===== config.mk =====
export PLATFORM = asap7
export DESIGN_NAME = pc_fetch_unit
export DESIGN_NICKNAME = d
export VERILOG_FILES = /design/src/rtl/rv_pkg.sv /design/src/rtl/pc_fetch_unit_next_pc_calc.sv /design/src/rtl/pc_fetch_unit.sv
export SDC_FILE = /design/constraint.sdc
export NUM_CORES = 1
export LEC_CHECK = 0
export BUFFER_PORTS_ARGS = -buffer_cell BUFx4_ASAP7_75t_R
export CORE_MARGIN = 1
export CORE_UTILIZATION = 40
export CORNER = TC
export DETAILED_ROUTE_END_ITERATION = 8
export MAX_ROUTING_LAYER = M5
export SKIP_CTS_REPAIR_TIMING = 1
export SLEW_MARGIN = 40
export SYNTH_ARGS = -nofsm -noshare
export SYNTH_HDL_FRONTEND = slang
export SYNTH_SLANG_ARGS = --single-unit

===== constraint.sdc =====
# times in ps, capacitances in fF
create_clock -name clk -period 635 [get_ports clk]
set_input_delay 95.25 -clock clk [delete_from_list [all_inputs] [get_ports clk]]
set_output_delay 95.25 -clock clk [all_outputs]
set_load 5 [all_outputs]

===== src/rtl/rv_pkg.sv =====
// Shared definitions for the RISC-V fetch front end: control-flow opcodes,
// fetch FSM states and a small alignment helper.
package rv_pkg;

  localparam logic [6:0] OP_BRANCH = 7'b1100011;
  localparam logic [6:0] OP_JAL    = 7'b1101111;
  localparam logic [6:0] OP_JALR   = 7'b1100111;

  typedef enum logic [1:0] {
    BOOT  = 2'd0,
    FETCH = 2'd1,
    WAIT  = 2'd2
  } pcf_state_t;

  function automatic logic word_misaligned(input logic [1:0] low_bits);
    return (low_bits != 2'b00);
  endfunction

endpackage


===== src/rtl/pc_fetch_unit_next_pc_calc.sv =====
// Combinational control-flow resolution: target address, redirect event,
// misalignment and the resulting new fetch address.
module next_pc_calc
  import rv_pkg::*;
#(
  parameter int              XLEN        = 32,
  parameter logic [XLEN-1:0] TRAP_VECTOR = XLEN'(32'h0000_0100)
) (
  input  logic            cf_valid_i,
  input  logic [6:0]      opcode_i,
  input  logic            branch_taken_i,
  input  logic [XLEN-1:0] imm_i,
  input  logic [XLEN-1:0] rs1_i,
  input  logic [XLEN-1:0] ex_pc_i,
  input  logic            trap_i,
  output logic [XLEN-1:0] target_o,
  output logic            redirect_o,
  output logic            misaligned_o,
  output logic            event_o,
  output logic [XLEN-1:0] new_pc_o
);

  logic [XLEN-1:0] pc_rel_s;
  logic [XLEN-1:0] reg_rel_s;

  assign pc_rel_s  = ex_pc_i + imm_i;
  assign reg_rel_s = rs1_i + imm_i;

  // Decode the execute-stage instruction into a target and a redirect decision.
  always_comb begin
    target_o   = pc_rel_s;
    redirect_o = 1'b0;
    case (opcode_i)
      OP_BRANCH: redirect_o = cf_valid_i && branch_taken_i;
      OP_JAL:    redirect_o = cf_valid_i;
      OP_JALR: begin
        target_o   = {reg_rel_s[XLEN-1:1], 1'b0};
        redirect_o = cf_valid_i;
      end
      default:   redirect_o = 1'b0;
    endcase
    misaligned_o = redirect_o && word_misaligned(target_o[1:0]);
    event_o      = trap_i || redirect_o;
    if (trap_i || misaligned_o) begin
      new_pc_o = TRAP_VECTOR;
    end else begin
      new_pc_o = target_o;
    end
  end

endmodule


===== src/rtl/pc_fetch_unit.sv =====
// Program counter and instruction-fetch request generator; defers control-flow
// redirects while a fetch request is waiting for instruction memory.
module pc_fetch_unit
  import rv_pkg::*;
#(
  parameter int              XLEN         = 32,
  parameter logic [XLEN-1:0] RESET_VECTOR = '0,
  parameter logic [XLEN-1:0] TRAP_VECTOR  = XLEN'(32'h0000_0100)
) (
  input  logic            clk,
  input  logic            reset,
  input  logic            stall,
  input  logic            cf_valid,
  input  logic [6:0]      opcode,
  input  logic            branch_taken,
  input  logic [XLEN-1:0] imm,
  input  logic [XLEN-1:0] rs1,
  input  logic [XLEN-1:0] ex_pc,
  input  logic            trap,
  input  logic            imem_ready,
  output logic [XLEN-1:0] pc,
  output logic            imem_valid,
  output logic [XLEN-1:0] link_addr,
  output logic            redirect,
  output logic            misaligned,
  output logic [XLEN-1:0] bad_target
);

  localparam logic [XLEN-1:0] PC_STEP = XLEN'(3'd4);

  pcf_state_t      state_q;
  logic [XLEN-1:0] pc_q;
  logic [XLEN-1:0] pend_pc_q;
  logic [XLEN-1:0] bad_target_q;
  logic            req_open_q;

  logic [XLEN-1:0] target_s;
  logic [XLEN-1:0] new_pc_s;
  logic            redirect_s;
  logic            misaligned_s;
  logic            event_s;
  logic            valid_s;
  logic            handshake_s;
  logic            blocked_s;

  next_pc_calc #(
    .XLEN        (XLEN),
    .TRAP_VECTOR (TRAP_VECTOR)
  ) u_next_pc_calc (
    .cf_valid_i     (cf_valid),
    .opcode_i       (opcode),
    .branch_taken_i (branch_taken),
    .imm_i          (imm),
    .rs1_i          (rs1),
    .ex_pc_i        (ex_pc),
    .trap_i         (trap),
    .target_o       (target_s),
    .redirect_o     (redirect_s),
    .misaligned_o   (misaligned_s),
    .event_o        (event_s),
    .new_pc_o       (new_pc_s)
  );

  // An unaccepted request stays up regardless of stall.
  assign valid_s     = (state_q == WAIT) || ((state_q == FETCH) && (req_open_q || !stall));
  assign handshake_s = valid_s && imem_ready;
  assign blocked_s   = valid_s && !imem_ready;

  // Fetch FSM: pc, deferred target, open-request tracking and bad-target capture.
  always_ff @(posedge clk or negedge reset) begin
    if (!reset) begin
      state_q      <= BOOT;
      pc_q         <= RESET_VECTOR;
      pend_pc_q    <= '0;
      bad_target_q <= '0;
      req_open_q   <= 1'b0;
    end else begin
      req_open_q <= blocked_s;
      if (misaligned_s) begin
        bad_target_q <= target_s;
      end
      case (state_q)
        BOOT: begin
          state_q <= FETCH;
          if (event_s) begin
            pc_q <= new_pc_s;
          end
        end
        FETCH: begin
          if (event_s && blocked_s) begin
            pend_pc_q <= new_pc_s;
            state_q   <= WAIT;
          end else if (event_s) begin
            pc_q <= new_pc_s;
          end else if (handshake_s) begin
            pc_q <= pc_q + PC_STEP;
          end
        end
        WAIT: begin
          if (handshake_s) begin
            pc_q    <= event_s ? new_pc_s : pend_pc_q;
            state_q <= FETCH;
          end else if (event_s) begin
            pend_pc_q <= new_pc_s;
          end
        end
        default: state_q <= BOOT;
      endcase
    end
  end

  // Flush pulses belong to the event cycle; gating with reset keeps them low during reset.
  assign redirect   = reset && redirect_s;
  assign misaligned = reset && misaligned_s;
  assign pc         = pc_q;
  assign imem_valid = valid_s;
  assign link_addr  = ex_pc + PC_STEP;
  assign bad_target = bad_target_q;

endmodule


==> metrics.md, run 1 <==
| Metric | Value |
|---|---|
| Outcome | finished clean |
| Largest net degree at the start of global routing | 57 |
| Wire per inst | 2.60 um |
| Vias in the first global route | 13301 |
| Most common cell after layout, fill and taps aside | BUFx4 |
| GR peak layer | M2 |
| Vias | 14660 |
| CORE AREA | 445 um^2 |
| Clk root buf | BUFx4 |
| Area Overhead vs Synth | 14.7% |
| Syn Inst Count | 1466 |
| GR Util M2 | around 26% |
| 1st-iter DRT viols | 355 |
| Total Power | 0.00111 W |
| Cell-internal power | 0.000642 W |
| Final Core Density | 46.1% |
| Worst VDD drop | around 3 mV |
| Post-route setup TNS | 0 ps |
| Leakage | 158 nW |
| RSZ-0062 raised after global routing | no |
| Number of diodes | 0 |
| Fmax | 1620 MHz |
| NetSw | approximately 0.00047 W |
| Clk pwr share | 9.6% |
| Slew HR | 46.3% |
| Wl on M2 | 1940 um |
| Ports | 209 |
| Period utilisation layout | a little over nine tenths |
| GPL Wtd Cong | 0.631 |
| Die area | 536 um^2 |
| Dpl hpwl | 3920 um |
| Worst slew pin tran | 172 ps |
| M4 Track Usage GR | around 2.5% |
| Synth warnings | 1 |
| DP Worst Slack | 12.1 ps |
| Final hold vios | 0 |
| Chip Height | about 23 um |
| CTS H-Tree Depth | 3 |
| Synth Register Bits | 99 |
| Switching Share | 42.2% |
| ANT nets after route | 0 |
| GRT Resource Usage Total | between 10% and 20% |
| Critical Path Source Type | primary input |
| Starting Density | 40.2% |
| Clock Skew | 4.84 ps |
| Port bufs | 208 |
| Most frequent cells in the layout | 217 x BUFx4, 149 x AND2x2, 140 x AO21x1, 112 x INVx1, 101 x XOR2x2 |
| Data arrival time of the worst path | 522 ps |
| Post-synthesis instance area | 179 um^2 |
| Reg power frac | slightly below 30% |
| Nets | about 1800 |
| Pwr Density | 5420 nW/um^2 |
| Combinational power share | between 60 and 70% |
| Peak fanout along the critical path | 6 |
| Max-cap violations | 0 |
| Sequential share of the synthesized area | 21.0% |
| Max Root-Sink Buffers | 2 |
| Final instance area | around 210 um^2 |
| Worst min-delay path class | in2async |
| Dpl cell area | 203 um^2 |
| Tmin final | approximately 620 ps |
| Worst setup margin | 18.0 ps |
| CP Class | in2out |
| # rows | 78 |
| CTS tree | done |
| Clock sink count | roughly 100 |
| Routed Wire Length | between 4000 and 5000 um |
| WP data required | 540 ps |
| Post-synthesis cell type count | 39 |
| M3 usage | a little over a fifth |
| Crit path capture type | output pin |
| Final setup fails | 0 |
| Share of layout cells above drive strength 1 | 47.2% |
| Ys flop type | DFFASRHQNx1 |
| Final slew viol count | 0 |
| Fillers | 2415 |
| DRC Markers | 0 |
| Chip Width | roughly 23 um |
| Global route overflow | 0 |
| Async S/R FF share, synth | 100% |
| DR WL M3 | 2330 um |
| CTS Buf Count | 9 |
| TritonRoute pass-1 iters | 4 |
| Clock transition at path regs | 28 ps |
| M4 wire length | 407 um |
| Vias/cell | 7.88 |
| Mean Syn Cell Area | 0.122 um^2 |
| Clk Latency, worst-skew pair | between 60 and 70 ps |
| First-pass GRT wire length | 7280 um |
==> worst paths after layout <==
| kind | startpoint | end | slack [ps] | cells after the start |
|---|---|---|---|---|
| setup / recovery | ex_pc[4] | link_addr[31] | 18 | 13 |
| max in group asynchronous | reset | bad_target[29] | 451 | 2 |
| min in group clk | pc[1] | pc[1] | 55 | 1 |
| hold / removal | reset | pc[4] | 46 | 1 |
| setup reg to reg | pc[5] | pc[28] | 82 | 11 |
| hold reg to reg | pc[1] | pc[1] | 55 | 1 |
==> state kept, by name (all words and copies together), names as in the netlist <==
| register | cells |
|---|---|
| pc | 32 |
| bad_target | 32 |
| pend_pc_q | 32 |
| state_q | 2 |
| req_open_q | 1 |
==> critical path, cell delays in order <==
cell,delay (ps)
BUFx4,24
AND5x1,44
AND3x1,30
AND2x2,25
AND3x1,30
AND2x2,28
AND3x1,29
AND3x1,31
AND4x1,47
AND4x1,46
AND3x1,31
XOR2x2,28
BUFx4,30
==> stage by stage <==
step / std cells / hold WS, ps
finish: 1861 / 46.0
global route: 1861 / 44.8
CTS: 1859 / 47.2
detailed placement: 1844 / 56.6
global placement: 1844 / 55.9
floorplan: 1564 / 54.2
==> final cells by class <==
type | instances | area [um^2] | share of cell area [%]
Tie cell | 99 | 4.33 | 2.11
Timing Repair Buffer | 237 | 23.9 | 11.7
Multi-Input combinational cell | 1143 | 128 | 62.5
Sequential cell | 99 | 37.5 | 18.3
Inverter | 112 | 4.90 | 2.39
Clock inverter | 3 | 0.262 | 0.128
Clock buffer | 12 | 1.37 | 0.668
Tap cell | 156 | 4.55 | 2.22
==> layer usage <==
metal / part of all wire (%) / up-vias
M1: - / 5514
M2: 40 / 8178
M3: 48 / 822
M4: 8.4 / 146
M5: 3.4 / 0
M6: 0 / 0
M7: 0 / -
==> power groups by stage <==
stage / logic [W] / registers (W) / clock network, W
after global routing: 0.000708 / 0.000332 / 0.000113
final: 0.000679 / 0.000327 / 0.000106
after floorplan: 0.000527 / 0.000318 / 0
after CTS: 0.000680 / 0.000327 / 0.000107
after detailed placement: 0.000679 / 0.000333 / 0
after global placement: 0.000676 / 0.000332 / 0
==> Yosys cell counts, types with 8 or more instances <==
master	count	area, um^2
AND3x1	74	6.47
OAI21x1	31	3.62
AOI21x1	24	2.80
OA211x2	57	6.65
NAND2x1	49	4.29
AO22x1	10	1.31
INVx1	112	4.90
XOR2x2	101	16.2
AO32x1	26	3.03
AO221x1	35	5.10
OR2x2	44	3.85
AOI22x1	10	1.46
AO21x1	140	12.2
DFFASRHQNx1	99	37.5
OR4x1	10	1.02
AND4x1	27	2.76
XNOR2x2	74	11.9
OR5x1	10	1.17
OA22x2	8	1.17
OR3x1	54	4.72
AND2x2	149	13.0
MAJx2	47	6.17
BUFx2	111	8.09
OA21x2	58	5.92
NOR2x1	60	5.25
==> kinds of logic after synthesis <==
group / Yosys count / share of synthesized area, %
compound gates: 430 / 27.5
xor+xnor: 176 / 15.8
fa+ha+maj: 49 / 3.68
buf+inv: 223 / 7.27
flops: 99 / 21.0
other cells: 1 / 0.0245
simple gates: 488 / 24.7
(Power assumes the default switching activity.)
==> inputs of run 2 (changes only) <==
--- a/config.mk
+++ b/config.mk
@@ -7,10 +7,11 @@
 export LEC_CHECK = 0
 export BUFFER_PORTS_ARGS = -buffer_cell BUFx4_ASAP7_75t_R
 export CORE_MARGIN = 1
-export CORE_UTILIZATION = 40
+export CORE_UTILIZATION = 50
 export CORNER = TC
 export DETAILED_ROUTE_END_ITERATION = 8
 export MAX_ROUTING_LAYER = M5
+export PLACE_DENSITY = 0.73
 export SKIP_CTS_REPAIR_TIMING = 1
 export SLEW_MARGIN = 40
 export SYNTH_ARGS = -nofsm -noshare
==> run 2 against run 1 <==
Against the previous run:
- routed wire length decreased by 8.1%
- first-iteration DRC count rose by 23%
- sequential power about the same
- critical endpoint unchanged
- register-to-register slack barely moved
- die area shrank 18%
- largest cell class unchanged
- final cell count is 0.54% lower
- clock skew grew 0.70 ps
- clock-buffer cell count decreased by 2
- utilization grew 13 points
==> metrics.md, run 2 (synthesis gave the netlist of run 1 again) <==
| Metric | Value |
|---|---|
| Outcome | finished clean (unchanged) |
| Largest net degree at the start of global routing | 72 (was 57) |
| Dpl cells | 1831 (was 1844) |
| Worst path max stage delay | 48 ps (was 47 ps) |
| # rows | 69 (was 78) |
| First-pass GRT wire length | 6840 um (was 7280 um) |
| Wire per inst | 2.40 um (was 2.60 um) |
| Dpl cell area | 203 um^2 (about the same) |
| DRC Markers | 0 (unchanged) |
| CTS Buf Count | 9 (unchanged) |
| Worst slew pin tran | 127 ps (was 172 ps) |
| Chip Height | 20.9 um (was 23.1 um) |
| Leakage | 160 nW (was 158 nW) |
| Most frequent cells in the layout | 218 x BUFx4, 149 x AND2x2, 140 x AO21x1, 112 x INVx1, 101 x XOR2x2 (was 217 x BUFx4, 149 x AND2x2, 140 x AO21x1, 112 x INVx1, 101 x XOR2x2) |
| CTS tree | done (unchanged) |
| Worst setup margin | 15.4 ps (was 18.0 ps) |
| Peak fanout along the critical path | 6 (unchanged) |
| CORE AREA | 351 um^2 (was 445 um^2) |
| Most common cell after layout, fill and taps aside | BUFx4 (unchanged) |
| Post-route setup TNS | 0 ps (unchanged) |
| Clock sink count | 99 (unchanged) |
| Dpl hpwl | 3630 um (was 3920 um) |
| Max-cap violations | 0 (unchanged) |
| Slew HR | 60.3% (was 46.3%) |
| TritonRoute pass-1 iters | 4 (unchanged) |
| Final Non-Filler Cells | 1851 (was 1861) |
| CP Class | in2out (unchanged) |
| GRT Resource Usage Total | 15.9% (was 13.9%) |
| Critical path's top delay family | simple AND/OR/NAND/NOR gates (unchanged) |
| CP max-delay cell | AND4x2 (was AND4x1) |
| Vias in the first global route | 13334 (was 13301) |
| Clock Skew | 5.55 ps (was 4.84 ps) |
| WP data required | 540 ps (about the same) |
| Clk Latency, worst-skew pair | 71 ps (was 70 ps) |
| Routed Wire Length | 4450 um (was 4840 um) |
| Worst Path Buf+Inv | 2 (unchanged) |
| Final hold vios | 0 (unchanged) |
| CTS H-Tree Depth | 3 (unchanged) |
| Clock transition at path regs | 31 ps (was 28 ps) |
| Vias/cell | 7.94 (was 7.88) |
| Clk root buf | BUFx4 (unchanged) |
| DP Worst Slack | 9.95 ps (was 12.1 ps) |
| Ports | 209 (unchanged) |
| Worst min-delay path class | in2async (unchanged) |
| Vias | 14706 (was 14660) |
| Final Core Density | 58.7% (was 46.1%) |
| RSZ-0062 raised after global routing | no (unchanged) |
| Pwr Density | 5390 nW/um^2 (was 5420 nW/um^2) |
| Tmin final | 620 ps (was 617 ps) |
| GPL Wtd Cong | 0.660 (was 0.631) |
| Chip Width | 20.9 um (was 23.1 um) |
| Share of layout cells above drive strength 1 | 47.5% (was 47.2%) |
| Nets | 1820 (was 1813) |
| Max Root-Sink Buffers | 2 (unchanged) |
| Starting Density | 50.9% (was 40.2%) |
| ANT nets after route | 0 (unchanged) |
| Port bufs | 208 (unchanged) |
| Die area | 437 um^2 (was 536 um^2) |
| Crit path capture type | output pin (unchanged) |
| 1st-iter DRT viols | 436 (was 355) |
| Area Overhead vs Synth | 15.2% (was 14.7%) |
| Number of diodes | 0 (unchanged) |
| Critical Path Source Type | primary input (unchanged) |
| Global route overflow | 0 (unchanged) |
| Worst VDD drop | 1.76 mV (was 2.99 mV) |
| Final instance area | 206 um^2 (was 205 um^2) |
| Final slew viol count | 0 (unchanged) |
| Period utilisation layout | 97.6% (was 97.2%) |
| Final setup fails | 0 (unchanged) |
| Fmax | 1610 MHz (was 1620 MHz) |
| Worst path most repeated cell | AND3x1 (unchanged) |
| CP cell instances | BUFx4 > AND5x1 > AND3x1 > AND2x2 > AND3x1 > AND2x2 > AND3x1 > AND3x1 > AND4x1 > AND4x2 > AND3x1 > XOR2x2 > BUFx4 (was BUFx4 > AND5x1 > AND3x1 > AND2x2 > AND3x1 > AND2x2 > AND3x1 > AND3x1 > AND4x1 > AND4x1 > AND3x1 > XOR2x2 > BUFx4) |
| Data arrival time of the worst path | 524 ps (was 522 ps) |
[run 2: report_power, final]
group	switching, W	total, W	internal (W)
Sequential	0.0000649	0.000326	0.000261
Combinational	0.000337	0.000681	0.000344
Clock	0.0000701	0.000103	0.0000330
Total	0.000472	0.00111	0.000638
[run 2: layout make-up]
class / instances / area, um^2
Timing Repair Buffer: 244 / 25.1
Inverter: 112 / 4.90
Tie cell: 99 / 4.33
Multi-Input combinational cell: 1143 / 128
Sequential cell: 99 / 37.5
Clock buffer: 10 / 0.991
Clock inverter: 6 / 0.802
Tap cell: 138 / 4.02
Fill cell: 1964 / 145
[run 2: stage by stage]
stage / hold WS (ps) / power, W
2_1_floorplan: 54.2 / 0.000845
3_3_place_gp: 56.4 / 0.00100
3_5_place_dp: 56.8 / 0.00101
4_1_cts: 33.0 / 0.00111
5_1_grt: 29.5 / 0.00115
6_report: 33.3 / 0.00111
[run 2: worst paths after layout]
| check | from | to | slack [ps] | cells past startpoint |
|---|---|---|---|---|
| setup / recovery | ex_pc[4] | link_addr[31] | 15 | 13 |
| hold / removal | reset | pc[5] | 33 | 1 |
| setup reg to reg | pc[5] | pc[28] | 83 | 11 |
| hold reg to reg | pend_pc_q[21] | pend_pc_q[21] | 55 | 1 |
| max in group asynchronous | reset | bad_target[22] | 436 | 4 |
| min in group clk | pend_pc_q[21] | pend_pc_q[21] | 55 | 1 |
[run 2: per-layer routing]
layer  vias up  track usage (%)  routed length, um
M7           -                -                  0
M6           0                -                  0
M5           0             2.98                152
M4         130             2.97                496
M3        1046             24.7               2140
M2        7999             28.6               1660
M1        5531                -                  -
[run 2: worst reg2reg max path, stage delays in order (launching register included)]
cell and delay (ps):
DFFASRHQNx1 76, OR5x1 67, OR5x1 69, OR3x1 53, OR4x1 54, OR3x1 40
OR2x2 32, OR3x1 38, XNOR2x1 24, OR3x1 29, OA211x2 38, AOI22x1 15
==> inputs of run 3 (changes only) <==
--- a/config.mk
+++ b/config.mk
@@ -5,13 +5,13 @@
 export SDC_FILE = /design/constraint.sdc
 export NUM_CORES = 1
 export LEC_CHECK = 0
-export BUFFER_PORTS_ARGS = -buffer_cell BUFx4_ASAP7_75t_R
 export CORE_MARGIN = 1
 export CORE_UTILIZATION = 50
 export CORNER = TC
 export DETAILED_ROUTE_END_ITERATION = 8
+export DONT_BUFFER_PORTS = 1
 export MAX_ROUTING_LAYER = M5
-export PLACE_DENSITY = 0.73
+export PLACE_DENSITY = 0.68
 export SKIP_CTS_REPAIR_TIMING = 1
 export SLEW_MARGIN = 40
 export SYNTH_ARGS = -nofsm -noshare
==> run 3 against run 2 <==
Against the previous run:
- global-route usage shrank 0.44 points
- largest cell class unchanged
- sequential share of layout area grew 2.3 points
- routed wire length shrank 0.11%
- critical path depth shrank 2
- critical path type unchanged
- setup slack gained 14 ps
- register-to-register slack lost 2 ps
- final area shrank 11%
- utilization shrank 6.7 points
- first-iteration DRC count shrank 14%
==> metrics.md, run 3 (synthesis gave the netlist of run 1 again) <==
| Metric | Value |
|---|---|
| Outcome | finished clean (unchanged) |
| Most frequent cells in the layout | 149 x AND2x2, 140 x AO21x1, 112 x INVx1, 101 x XOR2x2 (was 218 x BUFx4, 149 x AND2x2, 140 x AO21x1, 112 x INVx1, 101 x XOR2x2) |
| Worst path most repeated cell | AND3x1 (unchanged) |
| Vias/cell | 8.49 (was 7.94) |
| Worst reg-to-reg path cell count | 11 (unchanged) |
| Tmin final | 606 ps (was 620 ps) |
| Wire per inst | 2.74 um (was 2.40 um) |
| M4 Track Usage GR | 3.34% (was 2.97%) |
| DRC Markers | 0 (unchanged) |
| WP data required | 540 ps (about the same) |
| ANT nets after route | 0 (unchanged) |
| Nets | 1591 (was 1820) |
| CTS Buf Count | 9 (unchanged) |
| Max-cap violations | 0 (unchanged) |
| Pwr Density | 5440 nW/um^2 (was 5390 nW/um^2) |
| Slew HR | 51.3% (was 60.3%) |
| Number of diodes | 0 (unchanged) |
| CORE AREA | 351 um^2 (unchanged) |
| Worst min-delay path class | in2async (unchanged) |
| TritonRoute pass-1 iters | 4 (unchanged) |
| Multi-input logic area | 128 um^2 (about the same) |
| Worst setup margin | 29.5 ps (was 15.4 ps) |
| Critical Path Source Type | primary input (unchanged) |
| # rows | 69 (unchanged) |
| Fmax | 1650 MHz (was 1610 MHz) |
| GPL Wtd Cong | 0.666 (was 0.660) |
| Routed Wire Length | 4440 um (was 4450 um) |
| Final setup fails | 0 (unchanged) |
| Final hold vios | 0 (unchanged) |
| R2R Path End | pc[28] (unchanged) |
| Worst VDD drop | 2.19 mV (was 1.76 mV) |
| Reg area | 37.5 um^2 (unchanged) |
| Largest net degree at the start of global routing | 102 (was 72) |
| M3 usage | 23.9% (was 24.7%) |
| Clk Latency, worst-skew pair | 68 ps (was 71 ps) |
| Clock Skew | 5.26 ps (was 5.55 ps) |
| Final slew viol count | 0 (unchanged) |
| Global route overflow | 0 (unchanged) |
| Data arrival time of the worst path | 510 ps (was 524 ps) |
| GR peak layer | M2 (unchanged) |
| Port bufs | 0 (was 208) |
| Chip Height | 20.9 um (unchanged) |
| Crit path to | link_addr[31] (unchanged) |
| First-pass GRT wire length | 6580 um (was 6840 um) |
| Post-route setup TNS | 0 ps (unchanged) |
| Period utilisation layout | 95.4% (was 97.6%) |
| R2r setup slk | 81 ps (was 83 ps) |
| CTS tree | done (unchanged) |
| Fillers | 1876 (was 1964) |
| Clk root buf | BUFx4 (unchanged) |
| Max Root-Sink Buffers | 2 (unchanged) |
| Worst slew pin tran | 156 ps (was 127 ps) |
| Ports | 209 (unchanged) |
| GRT Resource Usage Total | 15.4% (was 15.9%) |
| Area Overhead vs Synth | 2.09% (was 15.2%) |
| CP Class | in2out (unchanged) |
| Dpl hpwl | 3540 um (was 3630 um) |
| Worst path max stage delay | 49 ps (was 48 ps) |
| Peak fanout along the critical path | 7 (was 6) |
| RSZ-0062 raised after global routing | no (unchanged) |
| Final Core Density | 52.0% (was 58.7%) |
| Vias | 13770 (was 14706) |
| DP Worst Slack | 26.7 ps (was 9.95 ps) |
| Share of layout cells above drive strength 1 | 39.3% (was 47.5%) |
| Starting Density | 50.9% (unchanged) |
| R2r startpoint | pc[5] (unchanged) |
| CTS H-Tree Depth | 3 (unchanged) |
| Clock transition at path regs | 32 ps (was 31 ps) |
| Most common cell after layout, fill and taps aside | AND2x2 (was BUFx4) |
| GR Util M2 | 27.8% (was 28.6%) |
| Clock sink count | 99 (unchanged) |
| CP startpoint | ex_pc[6] (was ex_pc[4]) |
| Vias in the first global route | 12021 (was 13334) |
| 1st-iter DRT viols | 376 (was 436) |
| Die area | 437 um^2 (unchanged) |
| Crit path capture type | output pin (unchanged) |
| Leakage | 130 nW (was 160 nW) |
| CP max-delay cell | AND5x1 (was AND4x2) |
| Chip Width | 20.9 um (unchanged) |
| CP cell instances | AND5x1 > AND3x1 > AND2x2 > AND3x1 > AND2x2 > AND3x1 > AND3x1 > AND4x1 > AND4x1 > AND3x1 > XOR2x2 (was BUFx4 > AND5x1 > AND3x1 > AND2x2 > AND3x1 > AND2x2 > AND3x1 > AND3x1 > AND4x1 > AND4x2 > AND3x1 > XOR2x2 > BUFx4) |
[run 3: cell types whose count changed in the layout (fill, tap and decap cells not counted), sizes merged]
cell and change:
BUF -227, INV -1, CKINVDC -1
[run 3: per-stage QoR]
step | hold slack, ps | instance area [um^2] | instances | total power [W]
6_report | 16.1 | 183 | 1622 | 0.000993
3_5_place_dp | 57.3 | 180 | 1602 | 0.000884
2_1_floorplan | 54.2 | 183 | 1564 | 0.000845
5_1_grt | 11.2 | 183 | 1622 | 0.00103
4_1_cts | 1.83 | 182 | 1618 | 0.000989
3_3_place_gp | 56.5 | 180 | 1602 | 0.000880
[run 3: routing by layer]
metal / up-vias / wire, um
M1: 5071 / -
M2: 7613 / 1650
M3: 937 / 2110
M4: 149 / 518
M5: 0 / 162
M6: 0 / 0
M7: - / 0
[run 3: worst min path at each step]
stage	cells past startpoint	endpoint	slack (ps)
floorplan	1	pend_pc_q[20]	54
global placement	1	pend_pc_q[3]	57
detailed placement	1	pend_pc_q[3]	57
CTS	0	pc[1]	2
global route	1	pc[1]	11
finish	1	pc[1]	16
[run 3: layout make-up]
type                       count  area share [%]
clock inverter                 4           0.216
tie                           99            2.37
inverter                     112            2.68
clock buffer                  12           0.751
multi-input combinational   1143            70.3
tap                          138            2.20
sequential                    99            20.6
timing repair buffer          15           0.951
[run 3: where the power goes]
group          internal, W  leakage [nW]  switching [W]
Sequential        0.000261          17.0      0.0000638
Clock            0.0000427          2.17      0.0000657
Combinational     0.000257           111       0.000302
[run 3: worst max-delay path: cells and delay by family]
kind / cells / cell delay (ps)
simple gates: 10 / 375
xor+xnor: 1 / 36
